### src/rtl/sd_data_pkg.sv
// SD DAT0 serial PHY: shared state encoding and CRC constants.
package sd_data_pkg;

  localparam logic [15:0] CRC16_POLY = 16'h1021;
  localparam int BLOCK_WORDS_DEF = 128;

  typedef enum logic [3:0] {
    IDLE,
    TX_START,
    TX_DATA,
    TX_CRC,
    TX_END,
    TX_BUSY,
    RX_WAIT,
    RX_DATA,
    RX_CRC,
    RX_END
  } state_t;

endpackage

### src/rtl/sd_crc16.sv
// Serial CRC16 (x^16+x^12+x^5+1), zero init, one bit per enabled cycle.
module sd_crc16
  import sd_data_pkg::*;
(
  input  logic        clk,
  input  logic        rst_n,
  input  logic        clear,
  input  logic        enable,
  input  logic        bit_in,
  output logic [15:0] crc
);

  logic fb;

  assign fb = bit_in ^ crc[15];

  always_ff @(posedge clk) begin
    if (!rst_n || clear) begin
      crc <= '0;
    end else if (enable) begin
      crc <= {crc[14:0], 1'b0} ^ (fb ? CRC16_POLY : 16'h0000);
    end
  end

endmodule

### src/rtl/sd_data_phy.sv
// SD DAT0 block transfer engine: framed TX with busy wait, framed RX
// with CRC check, shared timeout counter and abort.
module sd_data_phy
  import sd_data_pkg::*;
#(
  parameter int BLOCK_WORDS = BLOCK_WORDS_DEF
) (
  input  logic        SD_clock,
  input  logic        Reset,
  input  logic        Send,
  input  logic        WriteRead,
  input  logic        Idle,
  input  logic        Timeout_enable,
  input  logic [15:0] Timeout_reg,
  input  logic [31:0] Data_from_FIFO,
  output logic        ReadEn,
  output logic [31:0] Data_to_FIFO,
  output logic        WriteEn,
  input  logic        Data_pin_in,
  output logic        Data_pin_out,
  output logic        Data_pin_oe,
  output logic        Serial_ready,
  output logic        Complete,
  output logic        CRC_error,
  output logic        Timeout
);

  localparam int NBITS = 32 * BLOCK_WORDS;
  localparam int BCW = $clog2(NBITS);
  localparam logic [BCW-1:0] LAST = BCW'(NBITS - 1);

  state_t state, state_nxt;

  logic [31:0]    shreg;
  logic [BCW-1:0] bcnt;
  logic [15:0]    tcnt;
  logic [15:0]    crc;
  logic           crc_bad;
  logic           crc_clr;
  logic           crc_en;
  logic           crc_bit;
  logic           crc_tx;
  logic           word_end;
  logic           last_bit;
  logic           crc_last;
  logic           tmo_hit;
  logic           done;
  logic           tmo_ev;

  assign word_end = (bcnt[4:0] == 5'd31);
  assign last_bit = (bcnt == LAST);
  assign crc_last = (bcnt[3:0] == 4'd15);
  assign crc_tx = crc[4'd15 - bcnt[3:0]];
  assign tmo_hit = Timeout_enable && (tcnt == Timeout_reg);
  assign crc_clr = Idle || (state == IDLE);
  assign Serial_ready = (state == IDLE);

  sd_crc16 u_crc (
    .clk    (SD_clock),
    .rst_n  (Reset),
    .clear  (crc_clr),
    .enable (crc_en),
    .bit_in (crc_bit),
    .crc    (crc)
  );

  always_ff @(posedge SD_clock) begin
    if (!Reset) state <= IDLE;
    else        state <= state_nxt;
  end

  always_comb begin
    state_nxt    = state;
    Data_pin_oe  = 1'b0;
    Data_pin_out = 1'b1;
    ReadEn       = 1'b0;
    crc_en       = 1'b0;
    crc_bit      = 1'b0;
    done         = 1'b0;
    tmo_ev       = 1'b0;
    unique case (state)
      IDLE: begin
        if (Send) state_nxt = WriteRead ? TX_START : RX_WAIT;
      end
      TX_START: begin
        Data_pin_oe  = 1'b1;
        Data_pin_out = 1'b0;
        ReadEn       = 1'b1;
        state_nxt    = TX_DATA;
      end
      TX_DATA: begin
        Data_pin_oe  = 1'b1;
        Data_pin_out = shreg[31];
        crc_en       = 1'b1;
        crc_bit      = shreg[31];
        // refill on the LSB so the next MSB follows with no gap
        ReadEn       = word_end && !last_bit;
        if (last_bit) state_nxt = TX_CRC;
      end
      TX_CRC: begin
        Data_pin_oe  = 1'b1;
        Data_pin_out = crc_tx;
        if (crc_last) state_nxt = TX_END;
      end
      TX_END: begin
        Data_pin_oe = 1'b1;
        state_nxt   = TX_BUSY;
      end
      TX_BUSY: begin
        if (Data_pin_in) begin
          done      = 1'b1;
          state_nxt = IDLE;
        end else if (tmo_hit) begin
          tmo_ev    = 1'b1;
          state_nxt = IDLE;
        end
      end
      RX_WAIT: begin
        if (!Data_pin_in) begin
          state_nxt = RX_DATA;
        end else if (tmo_hit) begin
          tmo_ev    = 1'b1;
          state_nxt = IDLE;
        end
      end
      RX_DATA: begin
        crc_en  = 1'b1;
        crc_bit = Data_pin_in;
        if (last_bit) state_nxt = RX_CRC;
      end
      RX_CRC: begin
        if (crc_last) state_nxt = RX_END;
      end
      RX_END: begin
        done      = 1'b1;
        state_nxt = IDLE;
      end
      default: state_nxt = IDLE;
    endcase
    if (Idle) begin
      state_nxt = IDLE;
      ReadEn    = 1'b0;
      crc_en    = 1'b0;
      done      = 1'b0;
      tmo_ev    = 1'b0;
    end
  end

  always_ff @(posedge SD_clock) begin
    if (!Reset) begin
      shreg        <= '0;
      bcnt         <= '0;
      tcnt         <= '0;
      crc_bad      <= 1'b0;
      WriteEn      <= 1'b0;
      Data_to_FIFO <= '0;
      Complete     <= 1'b0;
      CRC_error    <= 1'b0;
      Timeout      <= 1'b0;
    end else begin
      Complete  <= done;
      CRC_error <= done && (state == RX_END) &&
                   (crc_bad || !Data_pin_in);
      Timeout   <= tmo_ev;
      WriteEn   <= 1'b0;

      if (state_nxt != state) bcnt <= '0;
      else if (state inside {TX_DATA, TX_CRC, RX_DATA, RX_CRC})
        bcnt <= bcnt + 1'b1;

      if (state_nxt != state) tcnt <= '0;
      else if (state inside {TX_BUSY, RX_WAIT} && tcnt != 16'hFFFF)
        tcnt <= tcnt + 1'b1;

      if (Idle || state == IDLE) crc_bad <= 1'b0;
      else if (state == RX_CRC && Data_pin_in != crc_tx) crc_bad <= 1'b1;

      if (Idle) begin
        shreg <= '0;
      end else if (ReadEn) begin
        shreg <= Data_from_FIFO;
      end else if (state == TX_DATA) begin
        shreg <= {shreg[30:0], 1'b0};
      end else if (state == RX_DATA) begin
        shreg <= {shreg[30:0], Data_pin_in};
        if (word_end) begin
          WriteEn      <= 1'b1;
          Data_to_FIFO <= {shreg[30:0], Data_pin_in};
        end
      end
    end
  end

endmodule

### config.mk
export PLATFORM = asap7
export DESIGN_NAME = sd_data_phy
export DESIGN_NICKNAME = d
export VERILOG_FILES = /design/src/rtl/sd_data_pkg.sv /design/src/rtl/sd_crc16.sv /design/src/rtl/sd_data_phy.sv
export SDC_FILE = /design/constraint.sdc
export NUM_CORES = 1
export LEC_CHECK = 0
export ABC_AREA = 1
export BUFFER_PORTS_ARGS = -buffer_cell BUFx2_ASAP7_75t_R
export CAP_MARGIN = 25
export CORE_ASPECT_RATIO = 0.8
export CORE_MARGIN = 1
export CORE_UTILIZATION = 60
export CORNER = TC
export CTS_CLUSTER_DIAMETER = 30
export DETAILED_ROUTE_END_ITERATION = 6
export PLACE_DENSITY = 0.83
export SLEW_MARGIN = 20
export SYNTH_ARGS = -nofsm -noshare
export SYNTH_HDL_FRONTEND = slang
export SYNTH_HIERARCHICAL = 1
export SYNTH_MINIMUM_KEEP_SIZE = 0
export SYNTH_SLANG_ARGS = --single-unit
### constraint.sdc
# times in ps, capacitances in fF
create_clock -name SD_clock -period 890 [get_ports SD_clock]
set_clock_uncertainty 5 [all_clocks]
set_input_delay 89 -clock SD_clock [delete_from_list [all_inputs] [get_ports SD_clock]]
set_output_delay 89 -clock SD_clock [all_outputs]
set_load 5 [all_outputs]
## Yosys cells after proc, flatten, opt, wreduce, memory -nomap -nowiden

Index checks and enable logic that the tools add are counted.

- Register bits after elaboration: 117
- Word-level logic and storage cells: 93

- Add/subtract/negate cells: 3
- Order comparisons: 1
- Eq/ne operators: 16
- Mux-type cells: 32
- Bitwise gates (word level): 7
- Reductions and logical operators: 23

Operator list:

| operator | count |
|---|---|
| 32-bit two-way mux | 3 |
| 4-bit two-way mux | 9 |
| 4-bit case mux with 9 select lines | 1 |
| 16-bit by 1-bit adder with 16-bit output, second input constant | 1 |
| 16-bit equality test | 1 |
| 4-bit by 3-bit equality test with 1-bit output, second input constant | 4 |
| 16-bit != test, second input constant | 1 |
| 16-bit bitwise XOR | 1 |
| 13-bit two-way mux | 1 |
| 12-bit by 1-bit adder with 12-bit output, second input constant | 1 |
| 12-bit equality test, second input constant | 1 |
| 4-bit equality test, second input constant | 3 |
| 1-bit two-way mux | 11 |
| 4-bit by 2-bit equality test with 1-bit output, second input constant | 2 |
| 1-bit case mux with 2 select lines | 4 |
| 2-bit OR reduction | 4 |
| 1-bit logical AND | 6 |
| 5-bit equality test, second input constant | 1 |
| 4-bit by 5-bit < comparator with 1-bit output, second input constant | 1 |
| 1-bit NOT | 5 |
| 5-bit AND reduction | 1 |
| 5-bit OR reduction | 1 |
| 1-bit binary-select mux with 4-bit select | 1 |
| 4-bit by 1-bit equality test with 1-bit output, second input constant | 1 |
| 13 further kinds | 17 |

## Depth between registers and ports, before layout

Gate-level depths: netlist of run 1.

- Depth in word-level cells: 8
- Mapped depth: 16
- Mapped depth without buffers: 13

## Modules after synthesis

The synthesis of run 1 kept the hierarchy.

Modules (own cells, without submodules):

| module | instances | cells each | area each (sq um) |
|---|---|---|---|
| sd_data_phy | 1 | 762 | 94.493 |
| sd_crc16 | 1 | 85 | 10.702 |

## Least setup slack after synthesis of run 1

OpenSTA, ideal clock, no wires.

- Path kind: reg-to-output
- Start point: register bcnt[0]
- End point: output Data_pin_out
- Arrival: 262.2 ps
- Setup slack: 533.8 ps
- Stages on the path, launching flop included: 9
- Buffers on the path: 1
- Path through: DFFHQNx1 BUFx2 INVx1 OA21x2 OA21x2 OA21x2 INVx1 NAND2x1 AO221x1

- Cells in the longest elaborated chain, start to end: 4

RTL lines:

| element | RTL line | text |
|---|---|---|
| from (decl) | sd_data_phy.sv:35 | `logic [BCW-1:0] bcnt;` |
| from (signal assigned) | sd_data_phy.sv:169 | `bcnt <= bcnt + 1'b1;` |
| 4-bit subtractor | sd_data_phy.sv:53 | `assign crc_tx = crc[4'd15 - bcnt[3:0]];` |
| 1-bit binary-select mux with 4-bit select | sd_data_phy.sv:53 |  |
| 1-bit two-way mux (implied by the code) | sd_data_phy.sv:53 |  |
| 1-bit case mux with 3 select lines | sd_data_phy.sv:81 | `unique case (state)` |
| to (decl) | sd_data_phy.sv:20 | `output logic Data_pin_out,` |

Every way passes these cells. The select of a mux whose other input is x is not followed.

## Worst setup path in the final report of run 1

- Start point: register bcnt[0]
- End point: output ReadEn

- Cells in the longest elaborated chain, start to end: 5
- Elaborated cells between the ends (all ways): 6

RTL lines:

| element | RTL line | text |
|---|---|---|
| 12-bit equality test | sd_data_phy.sv:51 | `assign last_bit = (bcnt == LAST);` |
| 1-bit logical NOT | sd_data_phy.sv:97 | `ReadEn = word_end && !last_bit;` |
| 1-bit logical AND (*) | sd_data_phy.sv:97 |  |
| 1-bit case mux with 2 select lines (*) | sd_data_phy.sv:81 |  |
| 1-bit two-way mux (*) | sd_data_phy.sv:140 | `if (Idle) begin` |
| to (decl) | sd_data_phy.sv:16 | `output logic ReadEn,` |

Mark *: on every way between the ends. The rest lies on a longest branch, timed or not.

==> results.json, run 1 <==
{
  "status": "finished clean",
  "cts_root_buffer": "BUFx4",
  "period_share": 0.740,
  "syn_avg_cell_area_um2": 0.124,
  "holdPathEnd": "shreg[27]",
  "rows": 43,
  "yosys_register_bits": 117,
  "dr.first_iter.drc_count": 180,
  "min_path_cells": 2,
  "period_needed_ps": 658,
  "layout_setup_ws_ps": 232,
  "max_freq_mhz": 1520,
  "irDropWorstVdd_mv": 1.63,
  "setup_tns_ps": 0,
  "drtAntennaViolNets": 0,
  "htree_levels": 4,
  "r2r_start": "bcnt[0]",
  "largestRegisters": "Data_to_FIFO: 32 flops, shreg: 32 flops",
  "r2r_setup_slack_ps": 384,
  "max_stage_delay_ps": 125,
  "final_net_count": 980,
  "io-pin-count": 95,
  "yosysWarnings": 33,
  "core_area_um2": 171,
  "finalHoldViolations": 0,
  "worstHoldStart": "Data_from_FIFO[27]",
  "initial_core_util": 0.615,
  "syn_to_final_growth_pct": 12.6,
  "fin_hold_ws_ps": 31.1,
  "route.detailed.drc": 0,
  "ys.flop_type": "DFFHQNx1",
  "setup_violations": 0,
  "cts_hold_buf": 0,
  "startpoint_type": "flip-flop",
  "n_antenna_cell": 0,
  "grt_pass1_vias": 6345,
  "grt_max_degree": 66,
  "syn-cell-area_um2": 105,
  "synthDistinctLibCells": 44,
  "syn_inst": 847,
  "synth_fp_nets": 902,
  "cts_tree": "done",
  "hold_class": "input port to flip-flop",
  "clk_latency_ps": 87,
  "viasPerCell": 6.69,
  "grt_first_pass_wirelength_um": 2910,
  "fill_cells": 856,
  "async_flop_share": 0,
  "numPortBuffers": 94,
  "cts_buffers": 17,
  "clockBufferDepth": 2,
  "grt_overflow": 0,
  "seqCellArea_um2": 34.1,
  "ff2ff_path_depth": 8,
  "post-cts-setup-buffers": 0,
  "die-area_um2": 233,
  "gp_congestion": 0.554,
  "grtUsageTotal": 0.0951,
  "powerDensity_mw_per_mm2": 3470,
  "path_max_fanout": 65,
  "wl_um": 1800,
  "p_leak_uw": 0.119,
  "crit_start": "bcnt[0]",
  "clkTransAtPathRegs_ps": 15,
  "slew_headroom": 0.301,
  "critPathKind": "flip-flop to primary output",
  "dr.pass1.iters": 4,
  "post_drt_wl_per_cell_um": 1.76,
  "clock_sinks": 117,
  "maxSlewViolCount": 0,
  "cp.arrival_ps": 564,
  "end_kind": "primary output",
  "ctsResizeCount": 0,
  "crit_chain": "NOR2x2, AND3x4, AO22x1, NAND2x1, BUFx3, INVx1, BUFx2",
  "drive_gt1_frac": 0.406,
  "worst_pin_slew_ps": 224,
  "critPathRequiredTime_ps": 796,
  "die_w_um": 16.8,
  "pre_cts_ws_ps": 324,
  "grt_setup_unrepaired": "no",
  "dr_total_vias": 6852,
  "dp_hpwl_um": 1310,
  "multi_input_area_um2": 58.8,
  "cpMaxStageDelayCell": "INVx1",
  "dieHeight_um": 13.8,
  "maxCapViolations": 0,
  "ys_seq_area_frac": 0.324,
  "r2r_end": "shreg[10]"
}
==> stage by stage <==
step	power [uW]	utilization	instance area (um2)	std cells
final	412	0.692	118	1024
after global routing	420	0.692	118	1024
after CTS	407	0.685	117	1020
after detailed placement	208	0.646	111	988
after global placement	208	0.640	109	981
after floorplan	207	-	105	847
==> critical path: cells and delay by family (launching register included) <==
kind | cells | cell delay [ps]
buffers and inverters | 3 | 248
and+or+nand+nor | 3 | 90
DFF | 1 | 89
AOI/OAI and AO/OA | 1 | 29
==> synth_stat cells, types with 2 or more instances <==
| library cell | number | area (um2) |
|---|---|---|
| OA21x2 | 132 | 13.5 |
| INVx1 | 128 | 5.60 |
| DFFHQNx1 | 117 | 34.1 |
| NOR2x1 | 70 | 6.12 |
| AND3x1 | 68 | 5.95 |
| NAND2x1 | 50 | 4.37 |
| AO21x1 | 43 | 3.76 |
| OAI21x1 | 31 | 3.62 |
| BUFx2 | 29 | 2.11 |
| AND2x2 | 21 | 1.84 |
| INVx2 | 20 | 1.17 |
| NOR3x2 | 20 | 5.83 |
| XOR2x2 | 20 | 3.21 |
| AOI21x1 | 14 | 1.63 |
| NOR3x1 | 12 | 1.92 |
| BUFx3 | 8 | 0.700 |
| NAND3x1 | 6 | 0.962 |
| NOR2x2 | 6 | 0.875 |
| OR3x1 | 6 | 0.525 |
| BUFx6f | 5 | 0.729 |
| AND2x4 | 3 | 0.437 |
| AOI211x1 | 3 | 0.525 |
| BUFx12f | 3 | 0.787 |
| NAND2x2 | 3 | 0.437 |
| OA211x2 | 3 | 0.350 |
| XNOR2x2 | 3 | 0.481 |
| AND3x2 | 2 | 0.204 |
| AND3x4 | 2 | 0.408 |
| BUFx16f | 2 | 0.642 |
| BUFx4f | 2 | 0.233 |
| INVx3 | 2 | 0.146 |
==> layout make-up <==
type	instances	share of cell area
clock inverters	11	0.0151
clock buffers	21	0.0412
well taps	86	0.0212
inverters	150	0.0583
repair buffers	109	0.0802
flip-flops and latches	117	0.288
multi-input cells	530	0.496
==> worst max-delay path by stage <==
stage,to,cells past startpoint
global route,ReadEn,7
global placement,ReadEn,7
floorplan,Data_pin_out,8
detailed placement,ReadEn,7
finish,ReadEn,7
CTS,ReadEn,7
==> routing by layer <==
| metal | GRT usage | wire [um] | vias up |
|---|---|---|---|
| M1 | - | - | 2856 |
| M2 | 0.239 | 782 | 3575 |
| M3 | 0.165 | 783 | 350 |
| M4 | 0.0277 | 161 | 71 |
| M5 | 0.0364 | 73 | 0 |
| M6 | 0 | 0 | 0 |
| M7 | 0 | 0 | - |
==> cell usage in the layout (no fill, tap or decap), types with 17 or more instances in the layout <==
cell,count
INVx1,128
BUFx10,17
XOR2x2,20
INVx2,20
NOR3x2,20
DFFHQNx1,117
NOR2x1,70
BUFx2,94
AND3x1,68
AND2x2,21
OA21x2,132
NAND2x1,50
OAI21x1,31
AO21x1,43
==> cells by family (layout without fill, tap and decap cells) <==
group | Yosys count | in the layout | share of synthesized area
simple gates | 274 | 274 | 0.291
compound gates | 231 | 231 | 0.229
buf+inv | 200 | 291 | 0.117
flops | 117 | 117 | 0.324
xor+xnor | 25 | 25 | 0.0384
==> power by group <==
group / internal [uW] / switching (uW)
clock network: 125 / 77.5
logic: 18.4 / 32.5
registers: 157 / 0.901
total: 300 / 111
Note: power is estimated with default switching activity, not from simulation.
==> run 2, diff against run 1 <==
CORE_UTILIZATION = 54   (was 60)
PLACE_DENSITY = 0.79   (was 0.83)
clock period = 590 ps   (was 890 ps; I/O delays follow)
==> results.json, run 2 (synthesis gave the netlist of run 1 again) <==
{
  "period_needed_ps": 480,
  "setup_violations": 0,
  "htree_levels": 4,
  "max_freq_mhz": 2080,
  "drive_gt1_frac": 0.403,
  "dr_total_vias": 6998,
  "slew_headroom": 0.392,
  "startpoint_type": "flip-flop",
  "grt_busiest_layer": "M2",
  "dr.pass1.iters": 4,
  "gp_congestion": 0.559,
  "maxSlewViolCount": 0,
  "mostFrequentLayoutCells": "OA21x2, INVx1, DFFHQNx1",
  "use_m3": 0.165,
  "dp_hpwl_um": 1370,
  "clockBufferDepth": 2,
  "grt_setup_unrepaired": "no",
  "grt_pass1_vias": 6509,
  "critPathKind": "flip-flop to primary output",
  "core_area_um2": 189,
  "grt_first_pass_wirelength_um": 3060,
  "final_common_cell": "OA21x2",
  "post_drt_wl_per_cell_um": 1.84,
  "fin_util": 0.616,
  "critPathRequiredTime_ps": 526,
  "die-area_um2": 255,
  "cts_root_buffer": "BUFx4",
  "initial_core_util": 0.557,
  "hold_class": "input port to flip-flop",
  "io-pin-count": 95,
  "largestRegisters": "Data_to_FIFO: 32 flops, shreg: 32 flops",
  "status": "finished clean",
  "cts_buffers": 17,
  "final_net_count": 975,
  "power.total_uw": 614,
  "cp.arrival_ps": 416,
  "grtUsageTotal": 0.0925,
  "powerDensity_mw_per_mm2": 5270,
  "rows": 45,
  "wl_um": 1880,
  "dr.first_iter.drc_count": 101,
  "clk_latency_ps": 84,
  "viasPerCell": 6.84,
  "grt_overflow": 0,
  "numPortBuffers": 94,
  "setup_tns_ps": 0,
  "route.detailed.drc": 0,
  "grt_max_degree": 65,
  "maxCapViolations": 0,
  "dieHeight_um": 14.5,
  "clkTransAtPathRegs_ps": 14,
  "grt_use_m2": 0.231,
  "finalHoldViolations": 0,
  "die_w_um": 17.6,
  "drtAntennaViolNets": 0,
  "n_antenna_cell": 0,
  "pre_cts_ws_ps": 137,
  "irDropWorstVdd_mv": 2.83,
  "ctsResizeCount": 0,
  "p_leak_uw": 0.116,
  "path_max_fanout": 19,
  "worst_pin_slew_ps": 195,
  "end_kind": "primary output",
  "syn_to_final_growth_pct": 10.6,
  "cts_tree": "done",
  "clock_sinks": 117,
  "period_share": 0.814,
  "use_m4": 0.0285,
  "fin_hold_ws_ps": 5.86,
  "layout_setup_ws_ps": 110
}
## run 2: area by class of cell
class / instances / area, um2
Clock buffer: 25 / 5.50
Multi-Input combinational cell: 530 / 58.8
Tap cell: 90 / 2.62
Fill cell: 969 / 72.6
Inverter: 150 / 6.91
Timing Repair Buffer: 104 / 7.89
Clock inverter: 7 / 0.583
Sequential cell: 117 / 34.1
## run 2: routing by layer
metal,part of all wire,routed length (um)
M2,0.43,804
M3,0.44,835
M4,0.092,174
M5,0.036,68
M6,0,0
M7,0,0
## run 2: critical path, stage by stage, from the launching register on
cell and delay (ps):
DFFHQNx1 82, INVx1 24, OR3x1 50, NOR2x1 15, AO22x1 25, NAND2x1 12, INVx1 68, BUFx2 51
## run 2: final timing paths
| path | start | endpoint | slack [ps] | cells after the start |
|---|---|---|---|---|
| setup / recovery | state[0] | ReadEn | 110 | 7 |
| hold reg to reg | Data_to_FIFO[27] | Data_to_FIFO[27] | 48 | 1 |
| hold / removal | Data_from_FIFO[26] | shreg[26] | 6 | 2 |
| setup reg to reg | bcnt[0] | tcnt[12] | 130 | 14 |
## run 2: where the power goes
group / leakage, uW / switching (uW) / total (uW) / internal [uW]
combinational: 0.0813 / 47.9 / 69.1 / 21.1
sequential: 0.0256 / 1.37 / 239 / 238
clock: 0.00897 / 105 / 305 / 201
## run 2: repair_timing
item	in CTS	in global routing
hold buffers	0	1
setup buffers	0	0
endpoints found under the hold margin	0	1
## run 2: per-stage QoR
step                area [um2]  std cells
finish                     116       1023
global route               116       1023
CTS                        116       1022
detailed placement         110        990
global placement           110        990
floorplan                  105        847
